## src/rtl/riscv_cache_biu_seq_if.sv

```systemverilog
// ---------------------------------------------------------------------------
// riscv_cache_biu_seq_pkg / riscv_cache_biu_seq_if
//
// Purpose
//   Shared transfer-size and burst-type encodings, plus the bus bundle that
//   connects the burst sequencer to the BIU controller above it and to the
//   memory port below it.
//
// Signals (directions as seen by the sequencer)
//   biu_stb_i/biu_stb_ack_o      transfer request / same-cycle accept
//   biu_adri_i, biu_size_i,
//   biu_type_i, biu_we_i         transfer attributes, sampled on accept
//   biu_d_i/biu_d_ack_o          write data, next beat taken on d_ack
//   biu_q_o, biu_adro_o          read data and address of the acked beat
//   biu_ack_o/biu_err_o          per-beat completion / error
//   mem_req_o ... mem_d_o        per-beat request towards memory
//   mem_gnt_i, mem_rvalid_i,
//   mem_q_i, mem_err_i           memory grant and response
//
// Modports
//   slave  : the sequencer (serves transfers, drives the memory request)
//   master : the environment (BIU controller and memory side)
// ---------------------------------------------------------------------------
package riscv_cache_biu_seq_pkg;

    typedef enum logic [2:0] {
        BYTE  = 3'b000,
        HWORD = 3'b001,
        WORD  = 3'b010,
        DWORD = 3'b011
    } biu_size_t;

    typedef enum logic [2:0] {
        SINGLE = 3'b000,
        INCR   = 3'b001,
        WRAP4  = 3'b010,
        INCR4  = 3'b011,
        WRAP8  = 3'b100,
        INCR8  = 3'b101,
        WRAP16 = 3'b110,
        INCR16 = 3'b111
    } biu_type_t;

endpackage

interface riscv_cache_biu_seq_if #(
    parameter int XLEN = 32,
    parameter int PLEN = XLEN
) ();
    import riscv_cache_biu_seq_pkg::*;

    logic              biu_stb_i;
    logic              biu_stb_ack_o;
    logic              biu_d_ack_o;
    logic [PLEN-1:0]   biu_adri_i;
    logic [PLEN-1:0]   biu_adro_o;
    biu_size_t         biu_size_i;
    biu_type_t         biu_type_i;
    logic              biu_we_i;
    logic [XLEN-1:0]   biu_d_i;
    logic [XLEN-1:0]   biu_q_o;
    logic              biu_ack_o;
    logic              biu_err_o;

    logic              mem_req_o;
    logic [PLEN-1:0]   mem_adr_o;
    logic              mem_we_o;
    logic [XLEN/8-1:0] mem_be_o;
    logic [XLEN-1:0]   mem_d_o;
    logic              mem_gnt_i;
    logic              mem_rvalid_i;
    logic [XLEN-1:0]   mem_q_i;
    logic              mem_err_i;

    modport slave (
        input  biu_stb_i, biu_adri_i, biu_size_i, biu_type_i, biu_we_i, biu_d_i,
        output biu_stb_ack_o, biu_d_ack_o, biu_adro_o, biu_q_o, biu_ack_o, biu_err_o,
        output mem_req_o, mem_adr_o, mem_we_o, mem_be_o, mem_d_o,
        input  mem_gnt_i, mem_rvalid_i, mem_q_i, mem_err_i
    );

    modport master (
        output biu_stb_i, biu_adri_i, biu_size_i, biu_type_i, biu_we_i, biu_d_i,
        input  biu_stb_ack_o, biu_d_ack_o, biu_adro_o, biu_q_o, biu_ack_o, biu_err_o,
        input  mem_req_o, mem_adr_o, mem_we_o, mem_be_o, mem_d_o,
        output mem_gnt_i, mem_rvalid_i, mem_q_i, mem_err_i
    );

endinterface

```

## src/rtl/riscv_cache_biu_seq.sv

```systemverilog
// ---------------------------------------------------------------------------
// riscv_cache_biu_seq
//
// Purpose
//   Burst sequencer below the cache BIU controller. One transfer (SINGLE,
//   INCR, WRAPx, INCRx) is accepted from the biu_* side and replayed as a
//   series of single beats on a req/gnt/rvalid memory port, with at most one
//   beat outstanding. Each completed beat is reported upstream with ack or
//   err, the read data and the beat address.
//
// Ports
//   clk_i    clock
//   rst_ni   synchronous active-low reset
//   bus      riscv_cache_biu_seq_if.slave (BIU strobe side + memory port)
// ---------------------------------------------------------------------------
module riscv_cache_biu_seq
    import riscv_cache_biu_seq_pkg::*;
#(
    parameter int XLEN = 32,
    parameter int PLEN = XLEN
) (
    input  logic                 clk_i,
    input  logic                 rst_ni,
    riscv_cache_biu_seq_if.slave bus
);

    localparam int BEAT = XLEN / 8;
    localparam int BW   = $clog2(BEAT);

    typedef enum logic [1:0] {IDLE, ADDR, DATA} state_t;

    state_t          state_q, state_d;
    logic [PLEN-1:0] adr_q,   adr_d;
    logic            we_q,    we_d;
    biu_type_t       type_q,  type_d;
    logic [XLEN-1:0] dat_q,   dat_d;
    logic [BEAT-1:0] be_q,    be_d;
    logic [3:0]      cnt_q,   cnt_d;

    // Number of beats minus one for a given burst type.
    function automatic logic [3:0] len_m1(input biu_type_t t);
        case (t)
            WRAP4, INCR4:   len_m1 = 4'd3;
            WRAP8, INCR8:   len_m1 = 4'd7;
            WRAP16, INCR16: len_m1 = 4'd15;
            default:        len_m1 = 4'd0;
        endcase
    endfunction

    // Byte-lane mask of the wrap window (len * beat bytes, minus one);
    // zero means the burst increments linearly.
    function automatic logic [PLEN-1:0] wrap_mask(input biu_type_t t);
        case (t)
            WRAP4:   wrap_mask = PLEN'(4 * BEAT - 1);
            WRAP8:   wrap_mask = PLEN'(8 * BEAT - 1);
            WRAP16:  wrap_mask = PLEN'(16 * BEAT - 1);
            default: wrap_mask = '0;
        endcase
    endfunction

    // Lanes for a single-beat access; misaligned size/address pairs are not
    // detected, the mask is simply shifted by the low address bits.
    function automatic logic [BEAT-1:0] lane_mask(input biu_size_t s,
                                                  input logic [BW-1:0] lo);
        logic [BEAT-1:0] m;
        case (s)
            BYTE:    m = BEAT'(1);
            HWORD:   m = BEAT'(3);
            WORD:    m = BEAT'(15);
            default: m = '1;
        endcase
        if (s == DWORD) lane_mask = '1;
        else            lane_mask = m << lo;
    endfunction

    logic [PLEN-1:0] wmask;
    logic [PLEN-1:0] adr_inc;
    logic [PLEN-1:0] adr_next;

    // Address of the following beat: linear step, or step folded back into
    // the aligned wrap window while the upper address bits stay untouched.
    always_comb begin
        wmask    = wrap_mask(type_q);
        adr_inc  = adr_q + PLEN'(BEAT);
        adr_next = adr_inc;
        if (wmask != '0) adr_next = (adr_q & ~wmask) | (adr_inc & wmask);
    end

    // Next-state and output decode. Requests are only taken in IDLE; a beat
    // response in DATA either finishes the transfer (last beat or error) or
    // advances to the next beat, pulling the next write word on the way.
    always_comb begin
        state_d           = state_q;
        adr_d             = adr_q;
        we_d              = we_q;
        type_d            = type_q;
        dat_d             = dat_q;
        be_d              = be_q;
        cnt_d             = cnt_q;
        bus.biu_stb_ack_o = 1'b0;
        bus.biu_d_ack_o   = 1'b0;
        bus.biu_ack_o     = 1'b0;
        bus.biu_err_o     = 1'b0;
        bus.biu_q_o       = '0;
        bus.mem_req_o     = 1'b0;

        case (state_q)
            IDLE: begin
                bus.biu_stb_ack_o = bus.biu_stb_i;
                if (bus.biu_stb_i) begin
                    adr_d   = bus.biu_adri_i;
                    we_d    = bus.biu_we_i;
                    type_d  = bus.biu_type_i;
                    dat_d   = bus.biu_d_i;
                    cnt_d   = len_m1(bus.biu_type_i);
                    be_d    = (len_m1(bus.biu_type_i) == 4'd0)
                            ? lane_mask(bus.biu_size_i, bus.biu_adri_i[BW-1:0])
                            : '1;
                    state_d = ADDR;
                end
            end
            ADDR: begin
                bus.mem_req_o = 1'b1;
                if (bus.mem_gnt_i) state_d = DATA;
            end
            DATA: begin
                if (bus.mem_rvalid_i) begin
                    bus.biu_ack_o = ~bus.mem_err_i;
                    bus.biu_err_o = bus.mem_err_i;
                    bus.biu_q_o   = bus.mem_q_i;
                    if (bus.mem_err_i || cnt_q == 4'd0) begin
                        state_d = IDLE;
                    end else begin
                        cnt_d   = cnt_q - 4'd1;
                        adr_d   = adr_next;
                        state_d = ADDR;
                        if (we_q) begin
                            bus.biu_d_ack_o = 1'b1;
                            dat_d           = bus.biu_d_i;
                        end
                    end
                end
            end
            default: state_d = IDLE;
        endcase
    end

    assign bus.mem_adr_o  = adr_q;
    assign bus.mem_we_o   = we_q;
    assign bus.mem_be_o   = be_q;
    assign bus.mem_d_o    = dat_q;
    assign bus.biu_adro_o = adr_q;

    // State and beat registers; reset abandons any burst in flight.
    always_ff @(posedge clk_i) begin
        if (!rst_ni) begin
            state_q <= IDLE;
            adr_q   <= '0;
            we_q    <= 1'b0;
            type_q  <= SINGLE;
            dat_q   <= '0;
            be_q    <= '0;
            cnt_q   <= '0;
        end else begin
            state_q <= state_d;
            adr_q   <= adr_d;
            we_q    <= we_d;
            type_q  <= type_d;
            dat_q   <= dat_d;
            be_q    <= be_d;
            cnt_q   <= cnt_d;
        end
    end

endmodule

```

## src/flat_wrapper.sv

```systemverilog
// flat-port wrapper written by rule: the top's interface ports become plain ports
module riscv_cache_biu_seq_flat import riscv_cache_biu_seq_pkg::*;
#(
    parameter int XLEN = 32,
    parameter int PLEN = XLEN
)
  (clk_i, rst_ni, bus_biu_stb_i, bus_biu_adri_i, bus_biu_size_i, bus_biu_type_i, bus_biu_we_i, bus_biu_d_i, bus_biu_stb_ack_o, bus_biu_d_ack_o, bus_biu_adro_o, bus_biu_q_o, bus_biu_ack_o, bus_biu_err_o, bus_mem_req_o, bus_mem_adr_o, bus_mem_we_o, bus_mem_be_o, bus_mem_d_o, bus_mem_gnt_i, bus_mem_rvalid_i, bus_mem_q_i, bus_mem_err_i);
  riscv_cache_biu_seq_if #(.XLEN(XLEN), .PLEN(PLEN)) bus_i ();
  input  logic clk_i;
  input  logic rst_ni;
  input wire logic [$bits(bus_i.biu_stb_i)-1:0] bus_biu_stb_i;
  input wire logic [$bits(bus_i.biu_adri_i)-1:0] bus_biu_adri_i;
  input wire logic [$bits(bus_i.biu_size_i)-1:0] bus_biu_size_i;
  input wire logic [$bits(bus_i.biu_type_i)-1:0] bus_biu_type_i;
  input wire logic [$bits(bus_i.biu_we_i)-1:0] bus_biu_we_i;
  input wire logic [$bits(bus_i.biu_d_i)-1:0] bus_biu_d_i;
  output wire logic [$bits(bus_i.biu_stb_ack_o)-1:0] bus_biu_stb_ack_o;
  output wire logic [$bits(bus_i.biu_d_ack_o)-1:0] bus_biu_d_ack_o;
  output wire logic [$bits(bus_i.biu_adro_o)-1:0] bus_biu_adro_o;
  output wire logic [$bits(bus_i.biu_q_o)-1:0] bus_biu_q_o;
  output wire logic [$bits(bus_i.biu_ack_o)-1:0] bus_biu_ack_o;
  output wire logic [$bits(bus_i.biu_err_o)-1:0] bus_biu_err_o;
  output wire logic [$bits(bus_i.mem_req_o)-1:0] bus_mem_req_o;
  output wire logic [$bits(bus_i.mem_adr_o)-1:0] bus_mem_adr_o;
  output wire logic [$bits(bus_i.mem_we_o)-1:0] bus_mem_we_o;
  output wire logic [$bits(bus_i.mem_be_o)-1:0] bus_mem_be_o;
  output wire logic [$bits(bus_i.mem_d_o)-1:0] bus_mem_d_o;
  input wire logic [$bits(bus_i.mem_gnt_i)-1:0] bus_mem_gnt_i;
  input wire logic [$bits(bus_i.mem_rvalid_i)-1:0] bus_mem_rvalid_i;
  input wire logic [$bits(bus_i.mem_q_i)-1:0] bus_mem_q_i;
  input wire logic [$bits(bus_i.mem_err_i)-1:0] bus_mem_err_i;
  assign bus_i.biu_stb_i = bus_biu_stb_i;
  assign bus_i.biu_adri_i = bus_biu_adri_i;
  assign bus_i.biu_size_i = bus_biu_size_i;
  assign bus_i.biu_type_i = bus_biu_type_i;
  assign bus_i.biu_we_i = bus_biu_we_i;
  assign bus_i.biu_d_i = bus_biu_d_i;
  assign bus_biu_stb_ack_o = bus_i.biu_stb_ack_o;
  assign bus_biu_d_ack_o = bus_i.biu_d_ack_o;
  assign bus_biu_adro_o = bus_i.biu_adro_o;
  assign bus_biu_q_o = bus_i.biu_q_o;
  assign bus_biu_ack_o = bus_i.biu_ack_o;
  assign bus_biu_err_o = bus_i.biu_err_o;
  assign bus_mem_req_o = bus_i.mem_req_o;
  assign bus_mem_adr_o = bus_i.mem_adr_o;
  assign bus_mem_we_o = bus_i.mem_we_o;
  assign bus_mem_be_o = bus_i.mem_be_o;
  assign bus_mem_d_o = bus_i.mem_d_o;
  assign bus_i.mem_gnt_i = bus_mem_gnt_i;
  assign bus_i.mem_rvalid_i = bus_mem_rvalid_i;
  assign bus_i.mem_q_i = bus_mem_q_i;
  assign bus_i.mem_err_i = bus_mem_err_i;
  riscv_cache_biu_seq #(.XLEN(XLEN), .PLEN(PLEN)) u_core (.clk_i(clk_i), .rst_ni(rst_ni), .bus(bus_i));
endmodule
```

## config.mk

```make
export PLATFORM = ihp-sg13g2
export DESIGN_NAME = riscv_cache_biu_seq_flat
export DESIGN_NICKNAME = d
export VERILOG_FILES = /design/src/rtl/riscv_cache_biu_seq_if.sv /design/src/rtl/riscv_cache_biu_seq.sv /design/src/flat_wrapper.sv
export SDC_FILE = /design/constraint.sdc
export NUM_CORES = 1
export LEC_CHECK = 0
export ABC_AREA = 1
export BUFFER_PORTS_ARGS = -buffer_cell sg13g2_buf_2
export CORE_ASPECT_RATIO = 2
export CORE_UTILIZATION = 35
export DETAILED_ROUTE_END_ITERATION = 7
export REMOVE_ABC_BUFFERS = 1
export SLEW_MARGIN = 20
export SYNTH_ARGS = -nofsm -noshare
export SYNTH_HDL_FRONTEND = slang
export SYNTH_SLANG_ARGS = --single-unit
```

## constraint.sdc

```tcl
create_clock -name clk_i -period 2.35 [get_ports clk_i]
set_input_delay 0.47 -clock clk_i [delete_from_list [all_inputs] [get_ports clk_i]]
set_output_delay 0.47 -clock clk_i [all_outputs]
set_load 0.05 [all_outputs]
```

### Yosys cells after proc, flatten, opt, wreduce, memory -nomap -nowiden

Index checks and enable logic that the tools add are counted.

| word-level totals | value |
|---|---|
| bits of input ports | 109 |
| memories kept | 0 |
| bits in latches | 0 |
| bits in read-only memories | 0 |
| output and inout bits | 138 |
| logic and storage cells | 86 |
| flip-flop bits (word level) | 78 |
| bits in writable memories | 0 |

| operators by class | value |
|---|---|
| eq/ne operators | 18 |
| shift-type cells | 1 |
| add/subtract/negate cells | 2 |
| div/mod/pow operators | 0 |
| multiplexer cells | 39 |
| bitwise gates (word level) | 5 |
| $mul | 0 |
| $lt $le $gt $ge | 0 |
| reductions and logical operators | 14 |

Operators by type and width:

| operator | number |
|---|---|
| $mux 32 | 10 |
| $pmux 32 s2 | 2 |
| $add 32x3->32 const B | 1 |
| $and 32x32->32 | 1 |
| $and 32x6->32 | 1 |
| $mux 4 | 8 |
| $not 6->32 | 1 |
| $or 32x32->32 | 1 |
| $reduce_bool 32->1 | 1 |
| $eq 3x3->1 const B | 6 |
| $pmux 6 s3 | 1 |
| $pmux 4 s2 | 2 |
| $eq 3x2->1 const B | 4 |
| $pmux 4 s3 | 1 |
| $mux 1 | 11 |
| $logic_not 4->1 | 2 |
| $ne 2x2->1 const B | 4 |
| $mux 2 | 3 |
| $pmux 2 s3 | 1 |
| $reduce_or 2->1 | 3 |
| $reduce_and 5->1 | 1 |
| $reduce_and 4->1 | 1 |
| $shl 4x2->4 | 1 |
| $sub 4x1->4 const B | 1 |
| 11 further kinds | 11 |

### Depth between registers and ports, before layout

Gate-level depths: netlist of run 1.

| depth | value |
|---|---|
| depth after elaboration | 9 |
| gate-level depth with buffers | 17 |
| gate-level depth less buffers | 17 |

### Worst setup path before layout of run 1

Ideal clock, no wire load.

| path | value |
|---|---|
| path kind | flip-flop to flip-flop |
| start | register u_core.adr_q[3], in the netlist u_core.bus.biu_adro_o[3] |
| end | register u_core.adr_q[31], in the netlist u_core.bus.biu_adro_o[31] |
| setup slack | -28 ps |
| clock period less this slack | 2378 ps |
| arrival | 2254 ps |
| path buffers | 0 |
| cell stages (with the launch flop) | 18 |
| data required time | 2226 ps |
| cells stage by stage | dfrbpq_1 -> nand2_2 -> nor3_2 -> nand4_1 -> nor3_2 -> nand4_1 -> nor3_2 -> nand3_1 -> nor3_2 -> nand3_1 -> nor3_2 -> nand3_1 -> nor3_2 -> nand3_1 -> nand2_1 -> nand2_1 -> nand2_2 -> a21oi_2 |

| between the ends | value |
|---|---|
| longest elaborated chain between the ends | 7 |

Ends and longest elaborated chain:

| item | RTL line | source |
|---|---|---|
| from (decl) | riscv_cache_biu_seq.sv:33 | `logic [PLEN-1:0] adr_q, adr_d;` |
| from (signal assigned) | riscv_cache_biu_seq.sv:166 | `adr_q <= adr_d;` |
| $add 32x3->32 * | riscv_cache_biu_seq.sv:84 | `adr_inc = adr_q + PLEN'(BEAT);` |
| $and 32x6->32 | riscv_cache_biu_seq.sv:86 | `if (wmask != '0) adr_next = (adr_q & ~wmask) \| (adr_inc & wmask);` |
| $or 32x32->32 | riscv_cache_biu_seq.sv:86 |  |
| $mux 32 * | riscv_cache_biu_seq.sv:86 |  |
| $mux 32 * | riscv_cache_biu_seq.sv:131 | `if (bus.mem_err_i \|\| cnt_q == 4'd0) begin` |
| $mux 32 * | riscv_cache_biu_seq.sv:127 | `if (bus.mem_rvalid_i) begin` |
| $pmux 32 s2 * | riscv_cache_biu_seq.sv:107 | `case (state_q)` |

Mark *: on every way between the ends. The rest lies on a longest branch, timed or not. The select of a mux whose other input is x is not followed.
A chain may end at the register's enable or synchronous reset.

### Worst setup path in the final report of run 1

Ends and elaborated chain as after synthesis.

==> results of run 1 <==
==> repair_timing <==
action	4_1_cts	5_1_grt
setup endpoints to repair	0	22
setup buffers	0	10
resized for setup	0	4
==> stage by stage <==
step / util [%] / setup WS, ns / total power [mW] / hold slack (ns)
2_1_floorplan: - / -0.907 / 3.48 / 0.282
3_3_place_gp: 48.5 / 0.126 / 4.12 / 0.292
3_5_place_dp: 48.5 / 0.0515 / 4.13 / 0.303
4_1_cts: 51.9 / 0.0237 / 5.62 / 0.313
5_1_grt: 52.3 / -0.0811 / 5.83 / 0.303
6_report: 52.3 / 0.121 / 5.57 / 0.307
==> routing by layer <==
metal	vias up	GRT usage, %	wire, um
Metal3	35	13.2	9910
Metal1	2525	-	-
Metal2	2002	20.4	11400
Metal5	-	0	0
Metal4	0	0	120
==> power by group through the flow <==
| stage | Clock (mW) | Combinational [mW] | Sequential, mW |
|---|---|---|---|
| 4_1_cts | 1.50 | 1.76 | 2.36 |
| 3_3_place_gp | 0 | 1.75 | 2.37 |
| 5_1_grt | 1.56 | 1.87 | 2.39 |
| 2_1_floorplan | 0 | 0.483 | 2.99 |
| 6_report | 1.47 | 1.74 | 2.36 |
| 3_5_place_dp | 0 | 1.75 | 2.38 |
==> worst paths after layout <==
path	startpoint	to	slack (ns)	cells past startpoint
worst min register to register	u_core.bus.mem_we_o$_SDFFE_PN0P_	u_core.bus.mem_we_o$_SDFFE_PN0P_	0.31	2
worst max register to register	u_core.bus.biu_adro_o[3]$_SDFFE_PN0P_	u_core.bus.biu_adro_o[31]$_SDFFE_PN0P_	0.12	17
worst min-delay path	u_core.bus.mem_we_o$_SDFFE_PN0P_	u_core.bus.mem_we_o$_SDFFE_PN0P_	0.31	2
worst max-delay path	u_core.bus.biu_adro_o[3]$_SDFFE_PN0P_	u_core.bus.biu_adro_o[31]$_SDFFE_PN0P_	0.12	17
==> worst max-delay path, stage by stage, from the launching register on <==
cell and delay, ns:
dfrbpq_2 0.20, nand2_2 0.07, nor3_2 0.12, nand4_1 0.16, nor3_2 0.11, nand4_1 0.15
nor3_2 0.11, nand3_1 0.12, nor3_2 0.13, nand3_1 0.17, nor3_2 0.14, nand3_1 0.16
nor3_2 0.14, nand3_1 0.13, nand2_1 0.05, nand2_1 0.06, nand2_2 0.04, a21oi_2 0.05
==> cells in the final DEF (no fill, tap or decap), types with 27 or more instances in the layout <==
cell	Yosys	layout
buf_2	0	252
o21ai_1	64	64
buf_1	63	55
nand3_1	27	27
a21oi_1	95	95
inv_1	93	95
nand2_1	39	39
dfrbpq_1	78	75
nor2b_1	32	32
tiehi	1	78
==> layout make-up <==
cell class                      instances  area [um2]  area share [%]
Timing Repair Buffer                  310        2760            23.9
Tie cell                               78         566            4.91
Multi-Input combinational cell        332        3100            26.9
Inverter                               95         521            4.52
Clock inverter                          2        10.9          0.0944
Clock buffer                           17         749            6.50
Sequential cell                        78        3830            33.2
==> registers in the layout, summed over array words and instances, names as in the netlist <==
name and flops:
u_core.bus.biu_adro_o 32, u_core.bus.mem_d_o 32, u_core.bus.mem_be_o 4, u_core.cnt_q 4, u_core.type_q 3, u_core.state_q 2
u_core.bus.mem_we_o 1
==> cell families (layout without fill, tap and decap cells) <==
group           Yosys count  in the layout  synth area share (%)
xor+xnor                  4              4                 0.733
other cells               1             78                0.0916
flops                    78             78                  48.2
buf+inv                 159            424                  12.6
compound gates          184            184                  22.6
simple gates            144            144                  15.8
==> metrics.md, run 1 <==
| Metric | Value |
|---|---|
| Status | finished with violations |
| Failing checks | max-fanout violations |
| Actual slew at the worst max-slew pin | just over 0.4 ns |
| Mean Syn Cell Area | 13.9 um2 |
| Cell Area, Placed | between 0.01 and 0.015 mm2 |
| Pleak | between 700 and 800 nW |
| Grt ovf | 0 |
| Setup TNS | 0 ns |
| Final non-filler cell total | between 900 and 1000 |
| VDD IR max | about 6900 uV |
| Switching Share | between 30% and 40% |
| Gate power share | a little under a third |
| Filler instances | between 1000 and 1500 |
| Crit path DAT | 2.41 ns |
| Layout Skew | about 0.0075 ns |
| CP required | 2.53 ns |
| Max_cap viols | 0 |
| Area leader, netlist | dfrbpq_1 |
| CTS tree | done |
| Fin crit period | 2.23 ns |
| Clock latency at the later pin of the worst-skew pair | around 0.29 ns |
| Die footprint | 0.0350 mm2 |
| Initial DRC Count | between 200 and 250 |
| CTS Root Cell | buf_8 |
| Fmax | roughly 0.45 GHz |
| Die Wd | 141 um |
| Vias | around 4600 |
| CTS Buf Count | 17 |
| Dpl cells | 883 |
| Dominant synthesized flop cell | dfrbpq_1 |
| Final Setup Violations | 0 |
| Cell Int Power | between 3 and 4 mW |
| Distinct cells, synth | 23 |
| Final hold violations | 0 |
| CP endpoint kind | flip-flop |
| Power share of the clock group | between 20% and 30% |
| Drt pass-1 iters | 4 |
| Vias in the first global route | 4582 |
| CORE AREA | between 0.02 and 0.025 mm2 |
| Post-DRT Antenna Nets | 0 |
| Hold Crit Class | flip-flop to flip-flop |
| DP HPWL | ~18000 um |
| Layout cell share with drive strength beyond 1 | between 30% and 40% |
| Crit share post-route | a little over nine tenths |
| Net count, final | 1021 |
| Initial antenna violation count | 0 |
| Hold_buf cts | 0 |
| Global-route wire length before repair | between 30000 and 40000 um |
| Initial Util | a little over a third |
| Htree depth | 4 |
| Slew Viols, Final | 0 |
| Synth cell count leaders | a21oi_1 (95), inv_1 (93), dfrbpq_1 (78) |
| # Taps | 0 |
| Critical path class | flip-flop to flip-flop |
| DRC | 0 |
| Seq pwr share | between 40% and 50% |
| Sw Pwr | approximately 1.8 mW |
| RSZ-0062 raised after global routing | yes |
| Post-Syn Area | approximately 0.0079 mm2 |
| PD cells | 483 mW/mm2 |
| Reg clk slew, reported paths | 0.03 ns |
| Seq/Total Area, Yosys | around half |
| Die Y | about 250 um |
| # IOs | around 250 |
| Synth area leaders | dfrbpq_1 (48%), a21oi_1 (11%), o21ai_1 (7.3%) |
| Clock buffer depth | 2 |
| Area delta synth->final | 45.5% |
| Count leader, synth | a21oi_1 |
| # port buffers | roughly 250 |
| Rows | 55 |
| Final GP Congestion | around 0.57 |
| Clock Sink Count | just under 80 |
| Largest net degree at the start of global routing | 17 |
| Ant. Diodes | 0 |
| Ys Warns | 1 |
| All-layer global routing usage | 8.23% |
| Avg Vias per Cell | about 5 |
| Top cell type's share of synthesized area | between 40 and 50% |
| Worst-path maximum fanout | 4 |
| Fin area | 0.0115 mm2 |
| Max-fanout violation count | 1 |
| Cells after synthesis | 570 |
| Crit start category | flip-flop |
| Routed len/inst | ~23 um |
| Seq cells post-synth | between 70 and 80 |
| Routed WL | roughly 21000 um |
| Relative slew slack | between 80% and 90% |
Note: power is estimated with default switching activity, not from simulation.
==> inputs of run 2 (changes only) <==
- ABC_AREA: 1 -> not set
==> run 2 against run 1 <==
  * The run still ends with max-fanout violations unresolved
  * Global-route usage grew 0.23 points
  * Setup slack improved by 0.33 ns
  * Non-clock buffer count shrank 3
  * Routed wire length rose by 9.1%
  * Largest cell class is now multi-input combinational cells
==> metrics.md, run 2 <==
| Metric | Value |
|---|---|
| Die Y | 256 um (+3.3%) |
| Drt pass-1 iters | 4 (unchanged) |
| Final non-filler cell total | 911 (-0.11%) |
| DRC | 0 (unchanged) |
| Dominant synthesized flop cell | dfrbpq_1 |
| Metal4 routed WL | 671 um (+460%) |
| Rows | 58 (+5.5%) |
| Distinct cells, synth | 37 (+61%) |
| Worst-path cell chain | nand2b_2 > nor2_1 > buf_2 > buf_1 > and2_1 > buf_2 |
| Seq cells post-synth | 78 (unchanged) |
| Ys Warns | 1 (unchanged) |
| All-layer global routing usage | 8.46% (+0.23 points) |
| Area delta synth->final | 38.5% |
| CP required | 1.88 ns (-0.65 ns) |
| Crit start category | flip-flop |
| Net count, final | 1020 (-0.098%) |
| Largest net degree at the start of global routing | 17 (unchanged) |
| Clock Sink Count | 78 (unchanged) |
| Mean Syn Cell Area | 14.6 um2 (+5.2%) |
| Synth area leaders | dfrbpq_1 (45%), o21ai_1 (7.4%), a21oi_1 (7.3%) |
| Max-fanout violation count | 1 (unchanged) |
| Global-route wire length before repair | 35100 um (+10%) |
| Ant. Diodes | 0 (unchanged) |
| Max_cap viols | 0 (unchanged) |
| Actual slew at the worst max-slew pin | 0.369 ns (-0.0429 ns) |
| Area leader, netlist | dfrbpq_1 |
| Synth cell count leaders | dfrbpq_1 (78), o21ai_1 (70), a21oi_1 (69) |
| Slew Viols, Final | 0 (unchanged) |
| Initial DRC Count | 218 (-3.1%) |
| CP endpoint kind | primary output |
| Setup TNS | 0 ns (unchanged) |
| Top cell by count, worst path | buf_2 |
| Reg clk slew, reported paths | 0.03 ns (about the same) |
| Final hold violations | 0 (unchanged) |
| Vias | 4991 (+9.4%) |
| Critical path's largest stage delay | 0.26 ns (+0.06 ns) |
| Relative slew slack | 85.3% (+1.7 points) |
| Seq/Total Area, Yosys | 44.7% (-3.5 points) |
| Htree depth | 4 (unchanged) |
| # Taps | 0 (unchanged) |
| PD cells | 346 mW/mm2 (-28%) |
| Failing checks | max-fanout violations |
| RSZ-0062 raised after global routing | no |
| Crit share post-route | 80.6% (-14 points) |
| Top cell type's share of synthesized area | 44.7% (-3.5 points) |
| Layout Skew | 0.00397 ns (-0.00355 ns) |
| Final GP Congestion | 0.613 (+6.9%) |
| Initial antenna violation count | 0 (unchanged) |
| Resize count post-CTS | 0 (unchanged) |
| Fmax | 0.528 GHz (+18%) |
| Status | finished with violations |
| Most common cell after layout, fill and taps aside | buf_2 |
| Hold_buf cts | 0 (unchanged) |
| Final Setup Violations | 0 (unchanged) |
| Post-CTS Setup Bufs | 0 (unchanged) |
| CTS Buf Count | 17 (unchanged) |
| Grt ovf | 0 (unchanged) |
| Clock latency at the later pin of the worst-skew pair | 0.29 ns (about the same) |
| Crit path DAT | 1.42 ns (-0.99 ns) |
| Slowest CP cell | dfrbpq_1 |
| Layout cell share with drive strength beyond 1 | 31.3% (-0.18 points) |
| Routed len/inst | 25.7 um (+9.2%) |
| # port buffers | 246 (unchanged) |
| Count leader, synth | dfrbpq_1 |
| CORE AREA | 0.0241 mm2 (+9.3%) |
| Metal2 WL | 12100 um (+6.2%) |
| # IOs | 247 (unchanged) |
| Clock buffer depth | 2 (unchanged) |
| CTS tree | done |
| Avg Vias per Cell | 5.48 (+9.5%) |
| Vias in the first global route | 4933 (+7.7%) |
| Worst setup margin | 0.455 ns (+0.334 ns) |
| VDD IR max | 6480 uV (-6.3%) |
| Most frequent cells in the layout | buf_2 (251), dfrbpq_1 (78), tiehi (78) |
| Pre-CTS worst setup slack | 0.494 ns (+0.443 ns) |
| Cells after synthesis | 584 (+2.5%) |
| Reg2reg setup slack | 0.61 ns (+0.49 ns) |
| CP delay by family, top | buffers and inverters |
| Metal3 routed WL | 10600 um (+6.9%) |
| Initial Util | 35.4% (-0.50 points) |
| Die footprint | 0.0372 mm2 (+6.2%) |
| Post-DRT Antenna Nets | 0 (unchanged) |
| Post-Syn Area | 0.00854 mm2 (+7.8%) |
| Worst path bufs/invs | 3 (+3) |
| Fin crit period | 1.89 ns (-0.334 ns) |
| CTS Root Cell | buf_8 |
| Die Wd | 145 um (+2.9%) |
| Pleak | 818 nW (+16%) |
| Power Total | 4.09 mW (-27%) |
| Hold Crit Class | flip-flop to flip-flop |
| Dpl cells | 892 (+1.0%) |
| Critical path class | flip-flop to primary output |
| DP HPWL | 19600 um (+8.9%) |
| Routed WL | 23400 um (+9.1%) |
| Worst-path maximum fanout | 8 (+4) |
-- run 2: cell types whose count changed after synthesis, sizes merged, moves of 12 or more --
cell    before  now
inv         95   15
and2         0   37
nand2       41   72
nor2b       32    2
a21oi       96   72
a22oi        4   27
nor2        24   40
a221oi      19    4
a21o         1   15
nand3       27   14
buf         64   76
-- run 2: tightest hold or removal path, delay by kind of cell (launching register included) --
kind             cells  cell delay (ns)
flip-flops           1             0.18
AND/OR/NAND/NOR      1             0.03
AO/OA/AOI/OAI        1             0.05
-- run 2: area by class of cell --
class,count,area [um2]
clock buffer,17,749
multi-input combinational,414,3910
timing repair buffer,307,2680
sequential,78,3820
clock inverter,2,10.9
tie,78,566
inverter,15,83.5
fill,1519,12300
-- run 2: worst paths after layout --
| path | depth (start not counted) | end | startpoint |
|---|---|---|---|
| worst max register to register | 8 | u_core.bus.biu_adro_o[22]$_SDFFE_PN0P_ | u_core.state_q[1]$_SDFFE_PN0P_ |
| worst max-delay path | 6 | bus_biu_q_o[0] | u_core.state_q[1]$_SDFFE_PN0P_ |
| worst min register to register | 2 | u_core.bus.mem_d_o[8]$_SDFFE_PN0P_ | u_core.bus.mem_d_o[8]$_SDFFE_PN0P_ |
| worst min-delay path | 2 | u_core.bus.mem_d_o[8]$_SDFFE_PN0P_ | u_core.bus.mem_d_o[8]$_SDFFE_PN0P_ |
-- run 2: power by group --
part           switching [mW]  internal (mW)
registers              0.0615           1.92
clock network           0.444           1.02
logic                   0.442          0.208
total                   0.947           3.14
-- run 2: through the flow --
step	hold slack, ns	cell area, um2	utilization, %
2_1_floorplan	0.288	8380	-
3_5_place_dp	0.286	11100	45.9
4_1_cts	0.295	11800	49.1
5_1_grt	0.306	11800	49.1
6_report	0.292	11800	49.1
3_3_place_gp	0.283	11100	45.9
-- run 2: logic make-up after synthesis --
logic type	share of synthesized area, %
other cells	0.0850
simple gates	22.9
compound gates	21.6
buf+inv	9.37
xor+xnor	0.680
mux	0.637
flops	44.7
-- run 2: per-layer routing --
metal   GRT usage [%]  share of wire (%)  vias up
Metal5              0                  0        -
Metal4              0                2.9        0
Metal3           13.1                 45       99
Metal2           21.8                 52     2250
Metal1              -                  -     2642
==> inputs of run 3 (changes only) <==
- ABC_AREA: not set -> 1
- clock period: 2.35 -> 2 ns (I/O delays scaled with it)
==> run 3 against run 2 <==
  * The run ends with max-fanout violations, negative setup slack unresolved
  * Combinational power grew to 3.3 times the previous value
  * Cell area is 0.90% higher
  * Worst hold slack got worse by 0.023 ns
  * Critical path type is now flip-flop to flip-flop
  * Critical endpoint is now u_core.bus.biu_adro_o[31]$_SDFFE_PN0P_
  * Largest cell class is now registers
  * Largest power group unchanged
==> metrics.md, run 3 (synthesized netlist as in run 1, its figures left out) <==
| Metric | Value |
|---|---|
| Status | finished with violations |
| Failing checks | max-fanout violations, negative setup slack |
| Area delta synth->final | 50.6% |
| Util after Layout | 54.1% (+5.0 points) |
| Initial Util | 35.9% (+0.50 points) |
| Setup TNS | -0.731 ns (-0.731 ns) |
| CTS Root Cell | buf_8 |
| Die footprint | 0.0350 mm2 (-5.9%) |
| Critical path class | flip-flop to flip-flop |
| Crit path DAT | 2.31 ns (+0.89 ns) |
| Grt ovf | 0 (unchanged) |
| Final Setup Violations | 10 (+10) |
| CORE AREA | 0.0221 mm2 (-8.5%) |
| Vias in the first global route | 4757 (-3.6%) |
| Pleak | 699 nW (-15%) |
| CTS Buf Count | 17 (unchanged) |
| Htree depth | 4 (unchanged) |
| Initial antenna violation count | 0 (unchanged) |
| CTS tree | done |
| Actual slew at the worst max-slew pin | 0.393 ns (+0.0234 ns) |
| PD cells | 557 mW/mm2 (+61%) |
| Die Wd | 141 um (-2.8%) |
| Vias | 4707 (-5.7%) |
| Relative slew slack | 84.3% (-0.93 points) |
| Hold_buf cts | 0 (unchanged) |
| Final hold violations | 0 (unchanged) |
| Most frequent cells in the layout | buf_2 (251), a21oi_1 (95), inv_1 (92) |
| # port buffers | 246 (unchanged) |
| Layout cell share with drive strength beyond 1 | 31.9% (+0.61 points) |
| Max_cap viols | 0 (unchanged) |
| VDD IR max | 9520 uV (+47%) |
| Routed len/inst | 23.2 um (-9.5%) |
| Layout Skew | 0.0104 ns (+0.00646 ns) |
| # IOs | 247 (unchanged) |
| Max-fanout violation count | 1 (unchanged) |
| Fmax | between 0.4 and 0.5 GHz |
| RSZ-0062 raised after global routing | yes |
| Dpl cells | 905 (+1.5%) |
| Most common cell after layout, fill and taps aside | buf_2 |
| Crit share post-route | 106% |
| Global-route wire length before repair | 32900 um (-6.4%) |
| # Taps | 0 (unchanged) |
| Clock Sink Count | 78 (unchanged) |
| Ant. Diodes | 0 (unchanged) |
| Routed WL | 22000 um (-5.9%) |
| Drt pass-1 iters | 4 (unchanged) |
| DRC | 0 (unchanged) |
| Clock buffer depth | 2 (unchanged) |
| Post-DRT Antenna Nets | 0 (unchanged) |
| Final GP Congestion | 0.576 (-6.0%) |
| Cell Area, Placed | 0.0109 mm2 (-1.1%) |
| Largest net degree at the start of global routing | 17 (unchanged) |
| CP endpoint kind | flip-flop |
| Slew Viols, Final | 0 (unchanged) |
| Reg clk slew, reported paths | 0.03 ns (about the same) |
| Rows | 55 (-5.2%) |
| Crit start category | flip-flop |
| Worst hold slack | 0.269 ns (-0.0229 ns) |
| Fin crit period | 2.13 ns |
| CP required | 2.18 ns (+0.30 ns) |
| All-layer global routing usage | 8.41% (-0.055 points) |
| Initial DRC Count | 277 (+27%) |
| Fin area | 0.0119 mm2 (+0.90%) |
| Hold Crit Class | input pin to flip-flop |
| DP HPWL | 18000 um (-8.1%) |
| Avg Vias per Cell | 4.97 (-9.3%) |
| Die Y | 248 um (-3.2%) |
| Final non-filler cell total | 947 (+4.0%) |
| Worst-path maximum fanout | 4 (-4) |
| Clock latency at the later pin of the worst-skew pair | 0.30 ns (about the same) |
| Worst setup margin | -0.128 ns (-0.583 ns) |
| Net count, final | 1056 (+3.5%) |
==> run 3: changes by cell type in the layout (fill, tap and decap cells not counted), sizes merged, moves of 24 or more <==
| cell | delta |
|---|---|
| nor2b | +30 |
| a21oi | +24 |
| inv | +80 |
| buf | +38 |
| and2 | -37 |
| nand2 | -31 |
==> run 3: worst paths after layout <==
check,cells after the start,slack [ns],to,from
max,17,-0.13,u_core.bus.biu_adro_o[31]$_SDFFE_PN0P_,u_core.bus.biu_adro_o[2]$_SDFFE_PN0P_
max reg2reg,17,-0.13,u_core.bus.biu_adro_o[31]$_SDFFE_PN0P_,u_core.bus.biu_adro_o[2]$_SDFFE_PN0P_
min reg2reg,2,0.31,u_core.bus.mem_we_o$_SDFFE_PN0P_,u_core.bus.mem_we_o$_SDFFE_PN0P_
min,3,0.27,u_core.bus.mem_d_o[9]$_SDFFE_PN0P_,bus_biu_d_i[9]
==> run 3: what timing repair did <==
item	CTS	global route
setup buffers	35	3
setup endpoints to repair	4	22
pin swaps	1	9
gates resized for setup	5	14
==> run 3: layout make-up <==
cell class              instances  area [um2]
inverters                      95         526
repair buffers                345        3140
fillers                      1332       10100
clock inverters                 2        10.9
clock buffers                  17         749
multi-input cells             332        3120
tie cells                      78         566
flip-flops and latches         78        3820
==> run 3: metrics by stage <==
step,setup slack (ns),total power [mW]
finish,-0.128,6.65
global route,-0.342,6.94
CTS,-0.0481,6.70
detailed placement,-0.0502,4.94
global placement,-0.0104,4.92
floorplan,-1.26,4.08
==> run 3: power breakdown <==
| group | switching [mW] | internal, mW |
|---|---|---|
| combinational | 1.48 | 0.677 |
| clock | 0.533 | 1.20 |
| sequential | 0.164 | 2.60 |
==> run 3: metal layers <==
metal	up-vias	wire, um	track usage (%)
Metal5	-	0	0
Metal4	0	324	0.116
Metal3	68	9700	12.8
Metal2	2038	12000	21.5
Metal1	2601	-	-
==> run 3: worst max-delay path, stage by stage (launching register included) <==
cell      delay [ns]
dfrbpq_2        0.19
nand2_2         0.06
nor3_2          0.12
nand4_1         0.18
nor3_2          0.14
nand4_1         0.16
nor3_2          0.11
nand3_1         0.13
nor3_2          0.11
nand3_1         0.13
nor3_2          0.10
nand3_1         0.13
nor3_2          0.14
nand3_1         0.12
nand2_1         0.05
nand2_1         0.06
nand2_2         0.04
a21oi_2         0.05
